**src/rtl/cpu_types_pkg.sv**
```systemverilog
// Shared CPU-side types: machine word, RAM handshake state, and the
// memory arbiter's grant state plus its default tuning values.
package cpu_types_pkg;

    typedef logic [31:0] word_t;

    typedef enum logic [1:0] {
        FREE   = 2'd0,
        BUSY   = 2'd1,
        ACCESS = 2'd2,
        ERROR  = 2'd3
    } ramstate_t;

    typedef enum logic [1:0] {
        IDLE  = 2'd0,
        IBUSY = 2'd1,
        DBUSY = 2'd2
    } arb_state_t;

    localparam int ARB_MAX_DSTREAK = 4;
    localparam int ARB_TIMEOUT     = 255;

endpackage

```
**src/rtl/arb_timeout_counter.sv**
```systemverilog
// Watchdog for the arbiter's busy states: counts cycles spent waiting on
// the RAM and flags expiry once the configured limit is reached.
module arb_timeout_counter
    import cpu_types_pkg::*;
#(
    parameter int WIDTH = 8,
    parameter int LIMIT = ARB_TIMEOUT
) (
    input  logic CLK,
    input  logic nRST,
    input  logic clear,
    input  logic enable,
    output logic expire
);

    logic [WIDTH-1:0] tcnt;

    assign expire = (tcnt == WIDTH'(LIMIT));

    // Busy-cycle count; clear wins, and the count parks at the limit.
    always_ff @(posedge CLK or negedge nRST) begin
        if (!nRST) begin
            tcnt <= '0;
        end else if (clear) begin
            tcnt <= '0;
        end else if (enable && !expire) begin
            tcnt <= tcnt + 1'b1;
        end
    end

endmodule

```
**src/rtl/memory_arbiter.sv**
```systemverilog
// Shares the single RAM port between instruction fetch and data access.
// Data has priority, a streak limit guarantees fetch progress, and a
// watchdog abandons transfers when the RAM never answers.
module memory_arbiter
    import cpu_types_pkg::*;
#(
    parameter int MAX_DSTREAK = ARB_MAX_DSTREAK,
    parameter int TIMEOUT     = ARB_TIMEOUT
) (
    input  logic        CLK,
    input  logic        nRST,
    input  logic        iREN,
    input  logic [31:0] iaddr,
    input  logic        dREN,
    input  logic        dWEN,
    input  logic [31:0] daddr,
    input  logic [31:0] dstore,
    output logic        ihit,
    output logic        dhit,
    output logic        iwait,
    output logic        dwait,
    output logic [31:0] iload,
    output logic [31:0] dload,
    output logic        ramREN,
    output logic        ramWEN,
    output logic [31:0] ramaddr,
    output logic [31:0] ramstore,
    input  logic [31:0] ramload,
    input  logic [1:0]  ramstate,
    output logic        arb_err
);

    localparam int STREAK_W = $clog2(MAX_DSTREAK + 1);
    localparam logic [STREAK_W-1:0] STREAK_MAX = STREAK_W'(MAX_DSTREAK);

    arb_state_t          state, state_next;
    ramstate_t           rs;
    logic [STREAK_W-1:0] streak;
    logic                data_req, req_held;
    logic                grant_d, grant_i, finish, abort, fail;
    logic                expire;

    assign rs       = ramstate_t'(ramstate);
    assign data_req = dREN | dWEN;
    assign iwait    = iREN & ~ihit;
    assign dwait    = data_req & ~dhit;

    arb_timeout_counter #(
        .WIDTH (8),
        .LIMIT (TIMEOUT)
    ) u_tcnt (
        .CLK    (CLK),
        .nRST   (nRST),
        .clear  (state_next == IDLE),
        .enable (state_next != IDLE),
        .expire (expire)
    );

    // Next-state and grant/complete/abort decisions.
    // While a hit is being presented the requester still holds its old
    // request, so no grant is made in that cycle.
    always_comb begin
        state_next = state;
        grant_d    = 1'b0;
        grant_i    = 1'b0;
        finish     = 1'b0;
        abort      = 1'b0;
        fail       = 1'b0;
        req_held   = 1'b0;
        case (state)
            IDLE: begin
                if (!(ihit || dhit)) begin
                    if (data_req && ((streak < STREAK_MAX) || !iREN)) begin
                        grant_d    = 1'b1;
                        state_next = DBUSY;
                    end else if (iREN) begin
                        grant_i    = 1'b1;
                        state_next = IBUSY;
                    end
                end
            end
            IBUSY, DBUSY: begin
                req_held = (state == IBUSY) ? iREN : data_req;
                if (!req_held) begin
                    abort = 1'b1;
                end else if (rs == ERROR) begin
                    fail = 1'b1;
                end else if (rs == ACCESS) begin
                    finish = 1'b1;
                end else if (expire) begin
                    fail = 1'b1;
                end
                if (abort || fail || finish) begin
                    state_next = IDLE;
                end
            end
            default: state_next = IDLE;
        endcase
    end

    // State, captured RAM request, streak, hit pulses and load registers.
    always_ff @(posedge CLK or negedge nRST) begin
        if (!nRST) begin
            state    <= IDLE;
            streak   <= '0;
            ramREN   <= 1'b0;
            ramWEN   <= 1'b0;
            ramaddr  <= '0;
            ramstore <= '0;
            ihit     <= 1'b0;
            dhit     <= 1'b0;
            iload    <= '0;
            dload    <= '0;
            arb_err  <= 1'b0;
        end else begin
            state <= state_next;
            ihit  <= 1'b0;
            dhit  <= 1'b0;
            if (grant_d) begin
                ramaddr  <= daddr;
                ramstore <= dstore;
                ramWEN   <= dWEN;
                ramREN   <= ~dWEN;
                streak   <= iREN ? ((streak == STREAK_MAX) ? streak : streak + 1'b1) : '0;
            end
            if (grant_i) begin
                ramaddr <= iaddr;
                ramREN  <= 1'b1;
                ramWEN  <= 1'b0;
                streak  <= '0;
            end
            if (finish) begin
                ramREN <= 1'b0;
                ramWEN <= 1'b0;
                if (state == IBUSY) begin
                    ihit  <= 1'b1;
                    iload <= ramload;
                end else begin
                    dhit <= 1'b1;
                    if (!ramWEN) begin
                        dload <= ramload;
                    end
                end
            end
            if (abort || fail) begin
                ramREN <= 1'b0;
                ramWEN <= 1'b0;
            end
            if (fail) begin
                arb_err <= 1'b1;
            end
        end
    end

endmodule

```
**config.mk**
```make
export PLATFORM = ihp-sg13g2
export DESIGN_NAME = memory_arbiter
export DESIGN_NICKNAME = d
export VERILOG_FILES = /design/src/rtl/cpu_types_pkg.sv /design/src/rtl/arb_timeout_counter.sv /design/src/rtl/memory_arbiter.sv
export SDC_FILE = /design/constraint.sdc
export NUM_CORES = 1
export LEC_CHECK = 0
export BUFFER_PORTS_ARGS = -buffer_cell sg13g2_buf_2
export CAP_MARGIN = 25
export CELL_PAD_IN_SITES_DETAIL_PLACEMENT = 0
export CELL_PAD_IN_SITES_GLOBAL_PLACEMENT = 1
export CORE_MARGIN = 20
export CORE_UTILIZATION = 36
export DETAILED_ROUTE_END_ITERATION = 16
export GPL_ROUTABILITY_DRIVEN = 0
export PLACE_DENSITY_LB_ADDON = 0.1
export SETUP_SLACK_MARGIN = 0.05
export SYNTH_ARGS = -nofsm -noshare
export SYNTH_HDL_FRONTEND = slang
export SYNTH_HIERARCHICAL = 1
export SYNTH_SLANG_ARGS = --single-unit
```
**constraint.sdc**
```tcl
create_clock -name CLK -period 1.5 [get_ports CLK]
set_input_delay 0.075 -clock CLK [delete_from_list [all_inputs] [get_ports CLK]]
set_output_delay 0.075 -clock CLK [all_outputs]
set_load 0.01 [all_outputs]
```
==> flow_metrics.py, run 1 <==
metrics = {
    "clock_tree": {
        "cts-buffers-inserted": 49,
        "clkLatencyLatePin_ps": 370,
        "cts.sink_count": 146,
        "post-cts-setup-buffer-count": 0,
        "cts_tree": "done",
        "htree_num_levels": 5,
        "clk_root_buffer_cell": "sg13g2_buf_8",
        "clk_transition_reported_paths_ps": 20,
        "clockBufferDepth": 3,
    },
    "run_status": {
        "violations": "max-fanout violations",
        "outcome": "finished with violations",
    },
    "synthesis": {
        "post_synth_most_frequent_cells": "146 x sg13g2_dfrbpq_1, 96 x sg13g2_mux2_1, 70 x sg13g2_o21ai_1",
        "yosysWarningCount": 4,
        "prevailing_post_synth_register_cell": "sg13g2_dfrbpq_1",
        "synth_cell_area_um2": 11600,
        "synth.yosys.seq_area_share_pct": 61.6,
        "synth_xor_xnor_area_share_pct": 0,
        "yosysTopAreaCellShare_pct": 61.6,
        "synth_simple_gate_area_share_pct": 6.94,
        "synthDominantAreaCellType": "sg13g2_dfrbpq_1",
        "synth.net_count": 658,
        "gate_count_of_the_mapped_netlist": 523,
        "yosysUniqueCellTypes": 32,
        "ys_seq_elements": 146,
        "yosys-mux-area-fraction_pct": 15.3,
        "yosysMostFrequentCell": "sg13g2_dfrbpq_1",
        "combinational_family_with_the_most_area_after_synthesis": "multiplexers",
        "synth-compound-area-share_pct": 10.1,
        "synth.area.top_cells": "sg13g2_dfrbpq_1 62%, sg13g2_mux2_1 15%, sg13g2_o21ai_1 5.5%, sg13g2_a22oi_1 3.2%, sg13g2_nor2b_1 2.9%",
        "syn-mean-instance-area_um2": 22.2,
    },
    "run": {
        "max_cap_violations": 0,
    },
    "critical_path": {
        "worstPathCellList": "dlygate4sd3_1 -> buf_2 -> nor2_2 -> buf_1 -> buf_1 -> o21ai_1 -> o21ai_1 -> dlygate4sd3_1 -> a22oi_1",
        "slowest_stage": "sg13g2_dlygate4sd3_1",
        "critical_path.max_stage_delay_ps": 400,
        "cp_data_arrival_time_ps": 1600,
        "critical_path_peak_fanout": 7,
        "timing.setup.critical_path_class": "in -> reg",
        "endpoint_kind": "flip-flop",
        "type_of_origin_of_the_critical_path": "input pin",
        "crit_required_ps": 1740,
        "ff2ff_path_depth": 7,
    },
    "pwr": {
        "total_power_density_per_cell_area_nw_per_um2": 928,
        "vdd_drop_max_mv": 9.37,
        "power.leakage_nw": 1010,
    },
    "hold_path": {
        "min-delay-path-class": "in -> reg",
        "worst_hold_path.num_cells": 5,
    },
    "detailed_routing": {
        "detailedRoute.firstPassIterationCount": 7,
        "detail_route.vias_per_cell": 5.59,
        "final_wl_um": 31200,
        "post-route-drc-count": 0,
        "average_detailed_routed_wire_length_per_instance_um": 30.7,
        "route.antenna.remaining_nets": 0,
        "routed-via-count": 5683,
        "first_iter_violations": 214,
    },
    "place": {
        "dp_hpwl_um": 23200,
        "placedInstanceArea_um2": 14300,
        "place.port_buffers": 269,
        "dp.cells": 831,
    },
    "timing": {
        "tightest_slew_ps": 566,
        "finalMaxSlewViolations": 0,
        "timing.final.crit_period_ps": 1360,
        "finalCritPeriodShare_pct": 91.0,
        "timing.hold.ws_ps": 7.26,
        "finalHoldViolCount": 0,
        "finalSetupTns_ps": 0,
        "drv_fanout": 1,
        "rsz0062_at_grt": "no",
        "clk_skew_ps": 7.79,
        "max_clock_freq_mhz": 733,
        "finalSetupViolCount": 0,
        "timing.slew.headroom_pct": 77.4,
    },
    "floorplanning": {
        "dieArea_um2": 48200,
        "rows": 46,
        "die-width_um": 220,
        "die_h_um": 220,
        "start_util_pct": 37.3,
        "core_region_area_um2": 31100,
        "io_pins": 270,
        "floorplan.tapcells": 0,
    },
    "global_route": {
        "vias_in_the_first_global_route": 6155,
        "grt_use_total_pct": 8.48,
        "grt_first_pass_wirelength_um": 46100,
        "number_of_antenna_violations_at_the_first_check_in_global_routing": 0,
        "overflow": 0,
        "grt_max_degree": 17,
    },
    "layout": {
        "finalInstanceArea_um2": 17900,
        "finalNonFillerCells": 1017,
        "layout_stage_area_growth_over_the_synthesis_result_pct": 54.1,
        "drive_gt1_share_pct": 35.6,
        "final_nets": 1140,
        "fillers": 1566,
        "antenna_cells": 0,
    },
}
==> where the power goes <==
group / total (W) / internal [W] / switching, W
combinational: 0.00399 / 0.00216 / 0.00183
clock: 0.00458 / 0.00319 / 0.00139
sequential: 0.00804 / 0.00747 / 0.000569
total: 0.0166 / 0.0128 / 0.00378
==> worst paths after layout <==
check	from	to	slack (ps)
setup / recovery	dWEN	ramaddr[12]	140
hold / removal	iaddr[23]	ramaddr[23]	7
hold reg to reg	ramaddr[31]	ramaddr[31]	290
max in group asynchronous	nRST	ramstore[12]	550
min in group asynchronous	nRST	iload[23]	340
setup reg to reg	state[0]	u_tcnt/tcnt[6]	140
==> cell families (layout without fill, tap and decap cells) <==
family	after synthesis	after routing
compound gates	120	120
flops	146	146
buf+inv	73	567
simple gates	86	86
mux	98	98
==> per-stage QoR <==
stage               utilization, %  power, W  setup WS (ps)
finish                        57.5    0.0166            135
global route                  57.5    0.0173           53.2
CTS                           57.4    0.0167           62.4
detailed placement            45.8    0.0119           74.5
global placement              45.8    0.0118           96.9
floorplan                        -   0.00989           93.4
==> per-layer routing <==
metal,GRT usage (%),wire [um],vias to the layer above
Metal5,0,0,-
Metal4,0.174,548,0
Metal3,13.3,14000,91
Metal2,21.3,16600,2662
Metal1,-,-,2930
==> layout make-up <==
cell class	instances	area [um^2]	area share (%)
multi-input combinational	304	3770	21.1
timing repair buffer	467	5190	29.0
clock buffer	49	1500	8.41
sequential	146	7150	40.0
clock inverter	14	76.2	0.426
inverter	37	201	1.13
==> sequential cells by signal, summed over array words and instances (netlist names) <==
register     count
iload           32
ramREN           1
ihit             1
dload           32
streak           3
ramaddr         32
arb_err          1
u_tcnt/tcnt      8
ramstore        32
state            2
dhit             1
ramWEN           1
==> worst max-delay path, delay by kind of cell <==
| family | cells | cell delay (ps) |
|---|---|---|
| AND/OR/NAND/NOR | 1 | 90 |
| buffers and inverters | 5 | 1220 |
| AO/OA/AOI/OAI | 3 | 210 |
==> cell usage in the layout (no fill, tap or decap), types with 2 or more instances in the layout <==
cell and instances:
sg13g2_a21o_1 3, sg13g2_a21oi_1 11, sg13g2_a22oi_1 34, sg13g2_and2_1 3, sg13g2_and4_1 2, sg13g2_buf_1 44
sg13g2_buf_16 16, sg13g2_buf_2 288, sg13g2_buf_4 4, sg13g2_buf_8 41, sg13g2_dfrbpq_1 146, sg13g2_dlygate4sd3_1 123
sg13g2_inv_1 51, sg13g2_mux2_1 96, sg13g2_mux2_2 2, sg13g2_nand2_1 9, sg13g2_nand3_1 3, sg13g2_nand4_1 2
sg13g2_nor2_1 8, sg13g2_nor2_2 2, sg13g2_nor2b_1 37, sg13g2_nor3_1 6, sg13g2_nor4_1 2, sg13g2_o21ai_1 70
sg13g2_or2_1 2
==> timing repair <==
item | 4_1_cts | 5_1_grt
gates resized for setup | 0 | 11
setup endpoints to repair | 0 | 26
hold buffers | 123 | 0
hold endpoints to repair | 136 | 0
No activity file was read; power rests on OpenSTA's default activity.
==> run 2: changes to the inputs <==
--- a/config.mk
+++ b/config.mk
@@ -5,8 +5,8 @@
 export SDC_FILE = /design/constraint.sdc
 export NUM_CORES = 1
 export LEC_CHECK = 0
-export BUFFER_PORTS_ARGS = -buffer_cell sg13g2_buf_2
-export CAP_MARGIN = 25
+export BUFFER_PORTS_ARGS = -buffer_cell sg13g2_buf_4
+export CAP_MARGIN = 20
 export CELL_PAD_IN_SITES_DETAIL_PLACEMENT = 0
 export CELL_PAD_IN_SITES_GLOBAL_PLACEMENT = 1
 export CORE_MARGIN = 20
==> run 2 against run 1 <==
Against the previous run: the run still ends with max-fanout violations unresolved; sequential power rose by 0.6%; sequential cell count is the same; cell count is 0.39% lower; via count decreased by 0.23%; wire length hardly changed; clock-buffer cell count is the same; final area is 7.0% higher; clock power barely moved; first-iteration DRC count grew 12%; critical path type is now reg -> reg.
==> flow_metrics.py, run 2 (synthesized netlist as in run 1, its figures left out) <==
metrics = {
    "timing": {
        "finalSetupTns_ps": 0,
        "timing.final.crit_period_ps": 1370,
        "finalCritPeriodShare_pct": 91.1,
        "max_clock_freq_mhz": 732,
        "timing.slew.headroom_pct": 90.7,
        "clk_skew_ps": 8.70,
        "drv_fanout": 1,
        "rsz0062_at_grt": "yes",
        "finalSetupViolCount": 0,
        "finalMaxSlewViolations": 0,
        "finalHoldViolCount": 0,
        "setup_slack_ps": 134,
        "tightest_slew_ps": 232,
    },
    "layout": {
        "final_cell_mix": "270 x sg13g2_buf_4, 146 x sg13g2_dfrbpq_1, 115 x sg13g2_dlygate4sd3_1",
        "fillers": 1463,
        "multi_input_area_um2": 3760,
        "antenna_cells": 0,
        "layout_stage_area_growth_over_the_synthesis_result_pct": 64.9,
        "drive_gt1_share_pct": 34.3,
        "final_nets": 1136,
        "finalInstanceArea_um2": 19100,
        "seq_area_um2": 7150,
        "final_common_cell": "sg13g2_buf_4",
    },
    "floorplanning": {
        "core_region_area_um2": 31100,
        "start_util_pct": 37.3,
        "rows": 46,
        "die_h_um": 220,
        "io_pins": 270,
        "die-width_um": 220,
        "dieArea_um2": 48200,
        "floorplan.tapcells": 0,
    },
    "critical_path": {
        "worstPathCellList": "or4_2 -> nor3_1 -> buf_4 -> buf_1 -> mux2_1",
        "critical_path_peak_fanout": 6,
        "type_of_origin_of_the_critical_path": "flip-flop",
        "endpoint_kind": "flip-flop",
        "critical_path.max_stage_delay_ps": 260,
        "slowest_stage": "sg13g2_or4_2",
        "timing.setup.critical_path_class": "reg -> reg",
        "cp_data_arrival_time_ps": 1610,
        "crit_required_ps": 1750,
    },
    "global_route": {
        "grt_first_pass_wirelength_um": 46900,
        "grt_max_degree": 17,
        "number_of_antenna_violations_at_the_first_check_in_global_routing": 0,
        "overflow": 0,
        "grt_use_total_pct": 8.59,
        "vias_in_the_first_global_route": 6205,
    },
    "clock_tree": {
        "cts.sink_count": 146,
        "htree_num_levels": 5,
        "clk_root_buffer_cell": "sg13g2_buf_8",
        "cts_tree": "done",
        "clkLatencyLatePin_ps": 370,
        "clk_transition_reported_paths_ps": 30,
        "cts-buffers-inserted": 49,
        "clockBufferDepth": 3,
    },
    "hold_path": {
        "min-delay-path-class": "in -> reg",
    },
    "detailed_routing": {
        "metal2Wirelength_um": 16700,
        "average_detailed_routed_wire_length_per_instance_um": 30.8,
        "route.antenna.remaining_nets": 0,
        "final_wl_um": 31200,
        "metal4_length_um": 356,
        "detail_route.vias_per_cell": 5.60,
        "post-route-drc-count": 0,
        "metal3_length_um": 14100,
        "detailedRoute.firstPassIterationCount": 4,
        "routed-via-count": 5670,
        "first_iter_violations": 240,
    },
    "place": {
        "placement.setup.worst_slack_ps": 84.3,
        "dp_hpwl_um": 23800,
        "placedInstanceArea_um2": 15700,
        "place.port_buffers": 269,
    },
    "pwr": {
        "power.leakage_nw": 964,
        "total_power_density_per_cell_area_nw_per_um2": 905,
        "vdd_drop_max_mv": 10.1,
    },
    "run_status": {
        "outcome": "finished with violations",
        "violations": "max-fanout violations",
    },
    "run": {
        "max_cap_violations": 0,
    },
}
[run 2: final timing paths]
kind / startpoint / to / cells after the start / slack [ps]
worst max register to register: state[0] / ramstore[31] / 5 / 130
min in group asynchronous: nRST / dhit / 2 / 320
worst min register to register: arb_err / arb_err / 1 / 290
max in group asynchronous: nRST / iload[3] / 5 / 560
worst min-delay path: iaddr[1] / ramaddr[1] / 5 / 10
worst max-delay path: state[0] / ramstore[31] / 5 / 130
[run 2: cell type report]
| class | instances | share of cell area (%) |
|---|---|---|
| repair buffers | 463 | 33.7 |
| clock inverters | 14 | 0.398 |
| inverters | 37 | 1.05 |
| flip-flops and latches | 146 | 37.4 |
| multi-input cells | 304 | 19.6 |
| clock buffers | 49 | 7.86 |
[run 2: critical path: cells and delay by family (launching register included)]
family	cells	cell delay [ps]
buffers and inverters	2	380
flip-flops	1	200
multiplexers	1	220
AND/OR/NAND/NOR	2	440
[run 2: timing repair]
action | in CTS | in global routing
hold buffers | 115 | 0
endpoints found under the hold margin | 136 | 0
endpoints found under the setup margin | 0 | 12
resized for setup | 0 | 3
setup buffers | 0 | 2
[run 2: through the flow]
step,util [%],hold WS [ps],std cells,power [W]
2_1_floorplan,-,156,523,0.00989
3_3_place_gp,50.3,250,833,0.0126
3_5_place_dp,50.3,257,833,0.0126
4_1_cts,61.4,0.377,1011,0.0174
5_1_grt,61.5,11.6,1013,0.0181
6_report,61.5,11.6,1013,0.0173
[run 2: power by group]
group          switching (W)  internal, W  total (W)
Sequential          0.000615      0.00748    0.00809
Clock                0.00137      0.00319    0.00456
Combinational        0.00185      0.00283    0.00468
[run 2: routing by layer]
metal	GRT usage, %	part of all wire, %	vias to the layer above
Metal5	0	0.0032	-
Metal4	0.00916	1.1	2
Metal3	13.6	45	80
Metal2	21.6	54	2671
Metal1	-	-	2917
